--- config.mk ---
export PLATFORM = ihp-sg13g2
export DESIGN_NAME = mem_port_arbiter
export DESIGN_NICKNAME = d
export VERILOG_FILES = /design/src/rtl/mem_port_arbiter.sv
export SDC_FILE = /design/constraint.sdc
export NUM_CORES = 1
export LEC_CHECK = 0
export BUFFER_PORTS_ARGS = -buffer_cell sg13g2_buf_4
export CAP_MARGIN = 30
export CORE_MARGIN = 17
export CORE_UTILIZATION = 28
export CTS_CLUSTER_DIAMETER = 200
export DETAILED_ROUTE_END_ITERATION = 6
export PLACE_DENSITY = 0.9
export SLEW_MARGIN = 20
export SYNTH_ARGS = -nofsm -noshare
export SYNTH_HDL_FRONTEND = slang
export SYNTH_SLANG_ARGS = --single-unit
--- constraint.sdc ---
create_clock -name clk -period 0.8 [get_ports clk]
set_input_delay 0.04 -clock clk [delete_from_list [all_inputs] [get_ports clk]]
set_output_delay 0.04 -clock clk [all_outputs]
set_load 0.005 [all_outputs]
--- src/rtl/mem_port_arbiter.sv ---
// Arbitrates one single-port, 1-cycle-latency BRAM between instruction fetch (IF) and load/store (LS).
// Optional starvation guard for IF is enabled by defining MEM_ARB_STARVE_GUARD_EN.
module mem_port_arbiter #(
    parameter int ADDR_WIDTH   = 32,
    parameter int STARVE_LIMIT = 4
) (
    input  logic                  clk,
    input  logic                  rst,
    input  logic                  if_req,
    input  logic [ADDR_WIDTH-1:0] if_addr,
    output logic                  if_gnt,
    output logic                  if_rvalid,
    output logic [31:0]           if_rdata,
    input  logic                  ls_req,
    input  logic [3:0]            ls_wstrb,
    input  logic [ADDR_WIDTH-1:0] ls_addr,
    input  logic [31:0]           ls_wdata,
    output logic                  ls_gnt,
    output logic                  ls_rvalid,
    output logic [31:0]           ls_rdata,
    output logic                  mem_en,
    output logic [3:0]            mem_we,
    output logic [ADDR_WIDTH-3:0] mem_addr,
    output logic [31:0]           mem_wdata,
    input  logic [31:0]           mem_rdata,
    output logic [1:0]            dbg_resp_owner,
    output logic [3:0]            dbg_starve_cnt
);

    // Handshake: a request is accepted in the cycle where req && gnt; the requester
    // holds req, address and data stable until then. rvalid follows exactly one cycle later.

    typedef enum logic [1:0] {
        OWN_NONE  = 2'd0,
        OWN_IF    = 2'd1,
        OWN_LS_RD = 2'd2
    } owner_t;

    owner_t owner_q, owner_d;
    logic   force_if;
    logic   unused_addr_bits;

`ifdef MEM_ARB_STARVE_GUARD_EN
    logic [3:0] starve_q;

    // Counts consecutive contended LS wins; saturates rather than wrapping.
    always_ff @(posedge clk) begin
        if (rst) begin
            starve_q <= 4'd0;
        end else if (!if_req || if_gnt) begin
            starve_q <= 4'd0;
        end else if (ls_gnt && starve_q != 4'hF) begin
            starve_q <= starve_q + 4'd1;
        end
    end

    assign force_if       = (starve_q == 4'(STARVE_LIMIT));
    assign dbg_starve_cnt = starve_q;
`else
    assign force_if       = 1'b0;
    assign dbg_starve_cnt = 4'd0;
`endif

    // LS holds the older instruction, so it wins contention unless IF is forced.
    assign if_gnt = !rst && if_req && (!ls_req || force_if);
    assign ls_gnt = !rst && ls_req && !(if_req && force_if);

    assign mem_en    = if_gnt | ls_gnt;
    assign mem_we    = ls_gnt ? ls_wstrb : 4'd0;
    assign mem_addr  = ls_gnt ? ls_addr[ADDR_WIDTH-1:2] : if_addr[ADDR_WIDTH-1:2];
    assign mem_wdata = ls_wdata;

    assign unused_addr_bits = ^{if_addr[1:0], ls_addr[1:0]};

    always_comb begin
        owner_d = OWN_NONE;
        if (if_gnt) begin
            owner_d = OWN_IF;
        end else if (ls_gnt && ls_wstrb == 4'd0) begin
            owner_d = OWN_LS_RD;
        end
    end

    always_ff @(posedge clk) begin
        if (rst) begin
            owner_q <= OWN_NONE;
        end else begin
            owner_q <= owner_d;
        end
    end

    // Gating with rst discards a response that was pending when reset arrived.
    assign if_rvalid      = !rst && (owner_q == OWN_IF);
    assign ls_rvalid      = !rst && (owner_q == OWN_LS_RD);
    assign if_rdata       = if_rvalid ? mem_rdata : 32'd0;
    assign ls_rdata       = ls_rvalid ? mem_rdata : 32'd0;
    assign dbg_resp_owner = owner_q;

endmodule
== Word level (Yosys, flattened, before mapping) ==
Cells that the tools add are included.
Widths: inputs -> output; s select.
Storage, ports and cells
  bits in registers: 2
  output and inout port bits: 141
Operators by class
  equality and inequality tests: 2
  muxes and demuxes: 6
  bitwise gates (word level): 1
  reduce and logical (&&, ||, !) cells: 10
Operators with widths (number)
  $mux 32: 2
  $mux 30: 1
  $logic_and 1x1->1: 6
  $logic_not 4->1: 1
  $mux 4: 1
  $eq 2x1->1 const B: 1
  $eq 2x2->1 const B: 1
  $logic_not 1->1: 2
  $mux 2: 1
  $reduce_or 2->1: 1
  $mux 1: 1
  $or 1x1->1: 1

== Depth between registers and ports, before layout ==
Gate-level depths: netlist of the first run.
  depth after elaboration: 5
  gate-level depth with buffers: 4
  gate-level depth less buffers: 2

== Least setup slack after synthesis of the first run ==
Ideal clock, no wire load.
  path type: reg-to-output
  start point: register owner_q[0] (netlist: dbg_resp_owner[0])
  end point: output ls_rdata[10]
  arrival time: 0.542 ns
  setup slack: 0.218 ns
  cell stages (with the launch flop): 5
  path through: dfrbpq_1 -> nand2b_1 -> buf_1 -> buf_2 -> nor2_1
On the way
  longest elaborated chain between the ends: 3
RTL lines
  start: declaration: line 39  | owner_t owner_q, owner_d;
  start signal: assignment: line 88  | owner_q <= owner_d;
  $eq 2x2->1: line 94  | assign ls_rvalid = !rst && (owner_q == OWN_LS_RD);
  $logic_and 1x1->1: line 94
  $mux 32: line 96  | assign ls_rdata = ls_rvalid ? mem_rdata : 32'd0;
  end: declaration: line 20  | output logic [31:0] ls_rdata,
No other way between the ends.

== Worst setup path in the final report of the first run ==
  start point: register owner_q[0] (netlist: dbg_resp_owner[0])
  end point: output ls_rdata[7]
Same word-level chain as after synthesis.

==> impl_metrics.tcl, run 1 <==
set metrics [dict create \
    setup_slack_ns -0.0883 \
    die_h_um 120 \
    syn2layout_area_growth_pct 176 \
    vias 2046 \
    worst-path-buf-inv 3 \
    fmax_ghz 1.13 \
    relSlewSlack 0.926 \
    path_clk_slew_ns 0.02 \
    ctsLongestPathBuffers 2 \
    track_usage 0.105 \
    final_util 0.806 \
    synth_cell_types 17 \
    period_needed_ns 0.888 \
    crit_path_end_kind "output pin" \
    ctsHoldBuffers 0 \
    crit_family "buffers and inverters" \
    place_hpwl_um 10100 \
    maxSlewViolCount 0 \
    syn-instance-count 198 \
    ys_ff_latch 2 \
    die_area_sq_um 14500 \
    wl_per_cell_um 34.4 \
    drive_gt1_frac 0.752 \
    grt_pass1_wl_um 16300 \
    io-pin-count 277 \
    p_total_uw 1140 \
    core_sq_um 7150 \
    drcViolationCount 0 \
    grt_start_max_net_pins 9 \
    yosysSeqAreaShare 0.0470 \
    cp_common_cell "buf_8" \
    worstSetupPathType "flip-flop to output pin" \
    viasPerCell 5.23 \
    synth_top_area_frac 0.261 \
    leakage_uw 0.186 \
    final-setup-viol-count 66 \
    cts_buffers 3 \
    crit_fanout 8 \
    final_nets 529 \
    worstPathArrival_ns 0.85 \
    worstMarginPinSlew_ns 0.186 \
    largest_reg_flops 2 \
    violations "negative setup slack" \
    cp_slowest_cell "dfrbpq_2" \
    antenna_found_initial 0 \
    worstPathCellList "nand2b_2 -> buf_8 -> buf_16 -> nor2_2 -> buf_8" \
    synth_top_cell_by_area "mux2_1" \
    critPathMaxStageDelay_ns 0.18 \
    cp-start-kind "flip-flop" \
    p_per_area_nw_per_um2 197 \
    cts_sinks 2 \
    yosysWarnings 1 \
    gp_congestion 0.603 \
    postSynthAreaPerCell_sq_um 10.5 \
    rsz0062_at_grt "true" \
    grt_overflow 0 \
    cts_tree "built" \
    min_path_type "input port to flip-flop" \
    taps 0 \
    finalCritPeriodShare 1.11 \
    report.final.hold_viol_count 0 \
    routed_wl_um 13500 \
    dr.pass1.iters 4 \
    antenna_cells 0 \
    die_w_um 120 \
    ant_nets 0 \
    io_buffer_count 204 \
    cts-root-buf "buf_4" \
    netlist_area_sq_um 2080 \
    outcome "complete, but fails checks" \
    initial_core_util 0.292 \
    cap_violations 0 \
    drv_fanout 0 \
    synth.area.top_cells "mux2_1 26%, nor2_1 23%, nand2b_1 15%" \
    core.rowCount 22 \
    htreeDepth 1 \
    cp.required_ns 0.76 \
    grt_pass1_vias 1912 \
    drtIter0Drc 155 \
    worst_ir_drop_vdd_uv 1460 \
]
==> logic make-up after synthesis <==
| group | Yosys count | share of synthesized area |
|---|---|---|
| DFF | 2 | 0.0470 |
| buffers and inverters | 54 | 0.260 |
| muxes | 30 | 0.261 |
| other | 2 | 0.00697 |
| and+or+nand+nor | 109 | 0.420 |
| AOI/OAI and AO/OA | 1 | 0.00436 |
==> stage by stage <==
step           setup slack (ns)  instance area [sq um]  setup TNS, ns  cells  hold slack, ns
2_1_floorplan             0.218                   2110              0    202          0.0981
3_3_place_gp            -0.0139                   4750         -0.102    378          0.0800
3_5_place_dp            -0.0634                   4750         -0.677    378          0.0800
4_1_cts                 -0.0332                   5260         -0.631    390          0.0392
5_1_grt                  -0.152                   5760          -6.41    391          0.0131
6_report                -0.0883                   5760          -3.46    391         0.00993
==> layer usage <==
metal / part of all wire / vias up / track usage / wire [um]
Metal1: - / 961 / - / -
Metal2: 0.61 / 1000 / 0.306 / 8240
Metal3: 0.34 / 83 / 0.135 / 4610
Metal4: 0.045 / 2 / 0.000657 / 604
Metal5: 0.00030 / - / 0 / 4
==> cell usage after synthesis <==
| master | number |
|---|---|
| a21oi_1 | 1 |
| and2_1 | 5 |
| buf_1 | 38 |
| buf_16 | 3 |
| buf_2 | 9 |
| buf_4 | 1 |
| buf_8 | 1 |
| dfrbpq_1 | 2 |
| inv_1 | 2 |
| mux2_1 | 30 |
| nand2b_1 | 34 |
| nor2_1 | 66 |
| nor2b_2 | 1 |
| nor3_1 | 2 |
| nor4_1 | 1 |
| tiehi | 1 |
| tielo | 1 |
==> timing repair <==
action                     CTS  global route
pin swaps                   12            23
cloned                       0             0
setup endpoints to repair   85            86
resized for setup           83            57
setup buffers                9             1
==> report_power, final <==
part / internal [uW] / total [uW] / switching [uW]
Clock: 136 / 174 / 38.1
Sequential: 140 / 141 / 1.08
Combinational: 554 / 821 / 267
==> worst paths after layout <==
| kind | cells after the start | slack (ns) | end | from |
|---|---|---|---|---|
| worst max-delay path | 5 | -0.09 | ls_rdata[7] | dbg_resp_owner[0] |
| worst min-delay path | 2 | 0.01 | dbg_resp_owner[0] | ls_req |
==> layout make-up <==
cell class	count	area (sq um)
timing repair buffer	238	3900
multi-input combinational	140	1660
fill	244	1390
sequential	2	102
clock buffer	3	43.5
tie	6	43.5
inverter	2	10.9
==> layout by cell type, fill, tap and decap left out, types with 3 or more instances in the layout <==
| master | synthesis | routed |
|---|---|---|
| buf_2 | 9 | 5 |
| nor2_1 | 66 | 3 |
| buf_8 | 1 | 46 |
| tielo | 1 | 4 |
| buf_16 | 3 | 5 |
| mux2_1 | 30 | 30 |
| nor2_2 | 0 | 63 |
| and2_1 | 5 | 5 |
| buf_4 | 1 | 171 |
| nand2b_1 | 34 | 33 |
| buf_1 | 38 | 14 |
No activity file was read; power rests on OpenSTA's default activity.
==> run 2: changes to the inputs <==
--- a/config.mk
+++ b/config.mk
@@ -12,6 +12,7 @@
 export CTS_CLUSTER_DIAMETER = 200
 export DETAILED_ROUTE_END_ITERATION = 6
 export PLACE_DENSITY = 0.9
+export REMOVE_ABC_BUFFERS = 1
 export SLEW_MARGIN = 20
 export SYNTH_ARGS = -nofsm -noshare
 export SYNTH_HDL_FRONTEND = slang
==> run 2 against run 1 <==
The flow still finishes with violations (negative setup slack). Count of clock-buffer cells in the layout unchanged. Sequential share of layout area is essentially flat. Routed wire length grew 2.6%. Worst setup slack lost 0.0042 ns. Global-route usage increased by 1.5 points. Cell count fell by 0.26%. Non-clock buffer count decreased by 1. Core utilization increased by 1.3 points. Sequential power about the same. Final area grew 1.6%. Hold slack improved by 0.023 ns. Flip-flop and latch count stayed put.
==> impl_metrics.tcl, run 2 (synthesized netlist as in run 1, its figures left out) <==
set metrics [dict create \
    io-pin-count 277 \
    layout_commonest_cell "buf_4" \
    cts_sinks 2 \
    worst_ir_drop_vdd_uv 3300 \
    p_sw_frac 0.262 \
    grt_start_max_net_pins 9 \
    post_dp_cell_area_sq_um 4810 \
    p_switching_uw 301 \
    outcome "complete, but fails checks" \
    antenna_cells 0 \
    vias 1928 \
    die_h_um 120 \
    worstSetupPathType "flip-flop to output pin" \
    hold-worst-slack_ns 0.0326 \
    report.final.hold_viol_count 0 \
    ctsLongestPathBuffers 2 \
    path_clk_slew_ns 0.02 \
    min_path_type "input port to flip-flop" \
    cp.required_ns 0.76 \
    core_sq_um 7150 \
    htreeDepth 1 \
    viasPerCell 4.94 \
    routed_wl_um 13800 \
    violations "negative setup slack" \
    track_usage 0.120 \
    drcViolationCount 0 \
    crit_path_end_kind "output pin" \
    die_area_sq_um 14500 \
    internal_power_uw 846 \
    core.rowCount 22 \
    grt_pass1_vias 2050 \
    die_w_um 120 \
    cp-start-kind "flip-flop" \
    cap_violations 0 \
    place_hpwl_um 11100 \
    wl_metal4_um 152 \
    combPwrFrac 0.726 \
    fill_cells 270 \
    stdcell_area_sq_um 5850 \
    wl_metal2_um 5940 \
    largest_reg_flops 2 \
    grt_overflow 0 \
    leakage_uw 0.177 \
    final-setup-viol-count 59 \
    cts_tree "built" \
    dr.pass1.iters 6 \
    antenna_found_initial 0 \
    worstPathArrival_ns 0.85 \
    relSlewSlack 0.933 \
    syn2layout_area_growth_pct 181 \
    p_per_area_nw_per_um2 196 \
    drtIter0Drc 120 \
    fmax_ghz 1.12 \
    setup_slack_ns -0.0925 \
    p_clk_frac 0.152 \
    initial_core_util 0.292 \
    cts_buffers 3 \
    io_buffer_count 204 \
    period_needed_ns 0.893 \
    wl_metal3_um 7460 \
    fin_tns_setup_ns -2.69 \
    rsz0062_at_grt "true" \
    gp_congestion 0.649 \
    final_nets 528 \
    taps 0 \
    seqPwrFrac 0.122 \
    drive_gt1_frac 0.759 \
    maxSlewViolCount 0 \
    cts-root-buf "buf_4" \
    wl_per_cell_um 35.4 \
    finalCritPeriodShare 1.12 \
    final_cell_mix "166 x buf_4, 63 x nor2_2, 49 x buf_8" \
    grt_pass1_wl_um 17800 \
    drv_fanout 0 \
    crit_fanout 8 \
    ant_nets 0 \
    worstMarginPinSlew_ns 0.168 \
]
-- run 2: per-layer routing --
layer   up-vias  GRT usage  part of all wire
Metal2      928      0.248              0.43
Metal4       10          0             0.011
Metal3       34      0.223              0.54
Metal1      956          -                 -
Metal5        -    0.00919             0.018
-- run 2: per-stage QoR --
stage	cells	setup WS (ns)	utilization	power (uW)
floorplan	150	-0.128	-	334
global placement	379	-0.00795	0.673	842
detailed placement	379	-0.0252	0.673	859
CTS	390	-0.0508	0.777	1090
global route	390	-0.127	0.819	1200
finish	390	-0.0925	0.819	1150
-- run 2: cell type report --
| type | count | area (sq um) | area share |
|---|---|---|---|
| multi-input cells | 140 | 1670 | 0.286 |
| clock buffers | 3 | 43.5 | 0.00744 |
| tie cells | 6 | 43.5 | 0.00744 |
| repair buffers | 237 | 3980 | 0.680 |
| flip-flops and latches | 2 | 102 | 0.0174 |
| inverters | 2 | 10.9 | 0.00186 |
-- run 2: path summary, 6_finish.rpt --
path                       endpoint  slack [ns]  depth (start not counted)              start
hold / removal    dbg_resp_owner[0]        0.03                          2             ls_req
setup / recovery        if_rdata[9]       -0.09                          6  dbg_resp_owner[0]
-- run 2: power groups by stage --
stage / Sequential, uW / Clock [uW] / Combinational [uW]
after floorplan: 140 / 0 / 193
after global placement: 140 / 0 / 702
after detailed placement: 140 / 0 / 719
after CTS: 140 / 176 / 778
after global routing: 141 / 182 / 879
final: 140 / 174 / 832
-- run 2: repair_timing --
action                     in CTS  in global routing
hold buffers                    0                  0
gates resized for setup       108                 28
pin swaps                      26                  8
gates cloned                    0                  0
setup endpoints to repair      65                 89
setup buffers                  10                  3
-- run 2: worst max-delay path: stages, from the launching register on --
cell      delay [ns]
dfrbpq_2        0.18
buf_1           0.07
nand2b_2        0.06
buf_8           0.11
buf_8           0.09
nor2_2          0.09
buf_8           0.10
==> run 3: changes to the inputs <==
--- a/config.mk
+++ b/config.mk
@@ -5,13 +5,15 @@
 export SDC_FILE = /design/constraint.sdc
 export NUM_CORES = 1
 export LEC_CHECK = 0
+export ABC_AREA = 1
 export BUFFER_PORTS_ARGS = -buffer_cell sg13g2_buf_4
 export CAP_MARGIN = 30
 export CORE_MARGIN = 17
-export CORE_UTILIZATION = 28
+export CORE_UTILIZATION = 34
 export CTS_CLUSTER_DIAMETER = 200
 export DETAILED_ROUTE_END_ITERATION = 6
-export PLACE_DENSITY = 0.9
+export MAX_ROUTING_LAYER = Metal4
+export PLACE_DENSITY = 0.89
 export REMOVE_ABC_BUFFERS = 1
 export SLEW_MARGIN = 20
 export SYNTH_ARGS = -nofsm -noshare
==> run 3 against run 2 <==
Critical path type unchanged. Non-clock buffer count increased by 17. Area after synthesis increased by 44%. Global-route usage increased by 3.5 points. First-iteration DRC count increased by 28%. The run still ends with negative setup slack unresolved. Hold slack improved by 0.020 ns. Core utilization decreased by 9.1 points.
==> impl_metrics.tcl, run 3 <==
set metrics [dict create \
    place_hpwl_um 12400 \
    relSlewSlack 0.934 \
    synth.area.top_cells "nor3_2 31%, nand2_2 20%, buf_8 9.4%" \
    syn2layout_area_growth_pct 105 \
    final_cells 471 \
    yosysSeqAreaShare 0.0326 \
    netlist_area_sq_um 3010 \
    ant_nets 0 \
    setup_slack_ns -0.0947 \
    violations "negative setup slack" \
    fmax_ghz 1.12 \
    cts_tree "built" \
    hold-worst-slack_ns 0.0523 \
    synth-main-ff-cell "dfrbpq_1" \
    die_w_um 128 \
    grt_overflow 0 \
    routed_wl_um 14300 \
    antenna_found_initial 0 \
    io-pin-count 277 \
    final_cell_mix "219 x buf_4, 64 x nor3_2, 55 x nand2_2" \
    crit_fanout 8 \
    final-setup-viol-count 66 \
    placedCellCount 459 \
    viasPerCell 4.90 \
    cp-start-kind "flip-flop" \
    worstPathArrival_ns 0.85 \
    cp_slowest_cell "dfrbpq_2" \
    io_buffer_count 204 \
    syn-instance-count 270 \
    synth_cell_types 16 \
    maxSlewViolCount 0 \
    dr.pass1.iters 4 \
    ctsLongestPathBuffers 2 \
    drv_fanout 0 \
    yosysMostFrequentCell "nor3_2" \
    rsz0062_at_grt "true" \
    synthTopCellsByCount "58 x nor3_2, 55 x nand2_2, 36 x buf_1" \
    final_nets 609 \
    cp.required_ns 0.76 \
    worst-path-buf-inv 3 \
    crit_family "buffers and inverters" \
    vias 2306 \
    critPathLaunch "dbg_resp_owner[0]" \
    cp_common_cell "buf_4" \
    min_path_type "input port to flip-flop" \
    leakage_uw 0.225 \
    synth_top_cell_by_area "nor3_2" \
    outcome "complete, but fails checks" \
    grt_pass1_vias 2520 \
    p_total_uw 1160 \
    report.final.hold_viol_count 0 \
    crit_path_end_kind "output pin" \
    synth_top_area_frac 0.315 \
    drtIter0Drc 153 \
    core_sq_um 8490 \
    drcViolationCount 0 \
    p_per_area_nw_per_um2 187 \
    worst_ir_drop_vdd_uv 1780 \
    gp_congestion 0.778 \
    worstPathCellList "nand2_2 -> buf_4 -> buf_8 -> nor3_2 -> buf_4" \
    layout_commonest_cell "buf_4" \
    ys_ff_latch 2 \
    cts_sinks 2 \
    antenna_cells 0 \
    worstMarginPinSlew_ns 0.164 \
    die_area_sq_um 16400 \
    grt_pass1_wl_um 19800 \
    postSynthAreaPerCell_sq_um 11.1 \
    yosysWarnings 1 \
    hold_start "rst" \
    final_util 0.728 \
    initial_core_util 0.354 \
    period_needed_ns 0.895 \
    drive_gt1_frac 0.783 \
    finalCritPeriodShare 1.12 \
    core.rowCount 24 \
    stdcell_area_sq_um 6180 \
    cts-root-buf "buf_4" \
    die_h_um 128 \
    post_dp_cell_area_sq_um 5720 \
    path_clk_slew_ns 0.02 \
    largest_reg_flops 2 \
    htreeDepth 1 \
    grt_start_max_net_pins 9 \
    taps 0 \
    cts_buffers 3 \
    track_usage 0.155 \
    cap_violations 0 \
    critPathMaxStageDelay_ns 0.19 \
    wl_per_cell_um 30.4 \
    worstSetupPathType "flip-flop to output pin" \
]
[run 3: report_power, final]
part           internal [uW]  total [uW]  switching [uW]
Clock                    135         172            36.0
Sequential               140         141            1.34
Combinational            517         845             327
Total                    792        1160             365
[run 3: layout make-up]
| type | count | area [sq um] |
|---|---|---|
| Tie cell | 6 | 43.5 |
| Clock buffer | 3 | 43.5 |
| Inverter | 35 | 196 |
| Fill cell | 401 | 2310 |
| Multi-Input combinational cell | 171 | 2090 |
| Timing Repair Buffer | 254 | 3700 |
| Sequential cell | 2 | 102 |
[run 3: cells by family after synthesis]
| logic type | share of synthesized area |
|---|---|
| DFF | 0.0326 |
| and+or+nand+nor | 0.677 |
| other | 0.00483 |
| AOI/OAI and AO/OA | 0.00302 |
| buffers and inverters | 0.282 |
[run 3: worst paths after layout]
path / endpoint / slack, ns / cells past startpoint
worst max-delay path: if_rdata[18] / -0.09 / 5
worst min-delay path: dbg_resp_owner[0] / 0.05 / 2
[run 3: metrics by stage]
stage	setup slack, ns	setup TNS [ns]
2_1_floorplan	-0.806	-50.43
4_1_cts	-0.0567	-1.03
6_report	-0.0947	-2.17
3_3_place_gp	0.0427	0
5_1_grt	-0.140	-5.01
3_5_place_dp	-0.276	-2.10
[run 3: timing repair]
item                       in CTS  in global routing
pin swaps                       2                  3
setup buffers                   6                  4
gates resized for setup        40                 12
setup endpoints to repair      75                 66
hold buffers                    0                  0
[run 3: metal layers]
layer	routed length (um)	global-route usage	share of wire	vias up
Metal5	0	-	0	-
Metal4	84	0	0.0059	0
Metal3	7630	0.211	0.53	23
Metal2	6600	0.237	0.46	1065
Metal1	-	-	-	1218
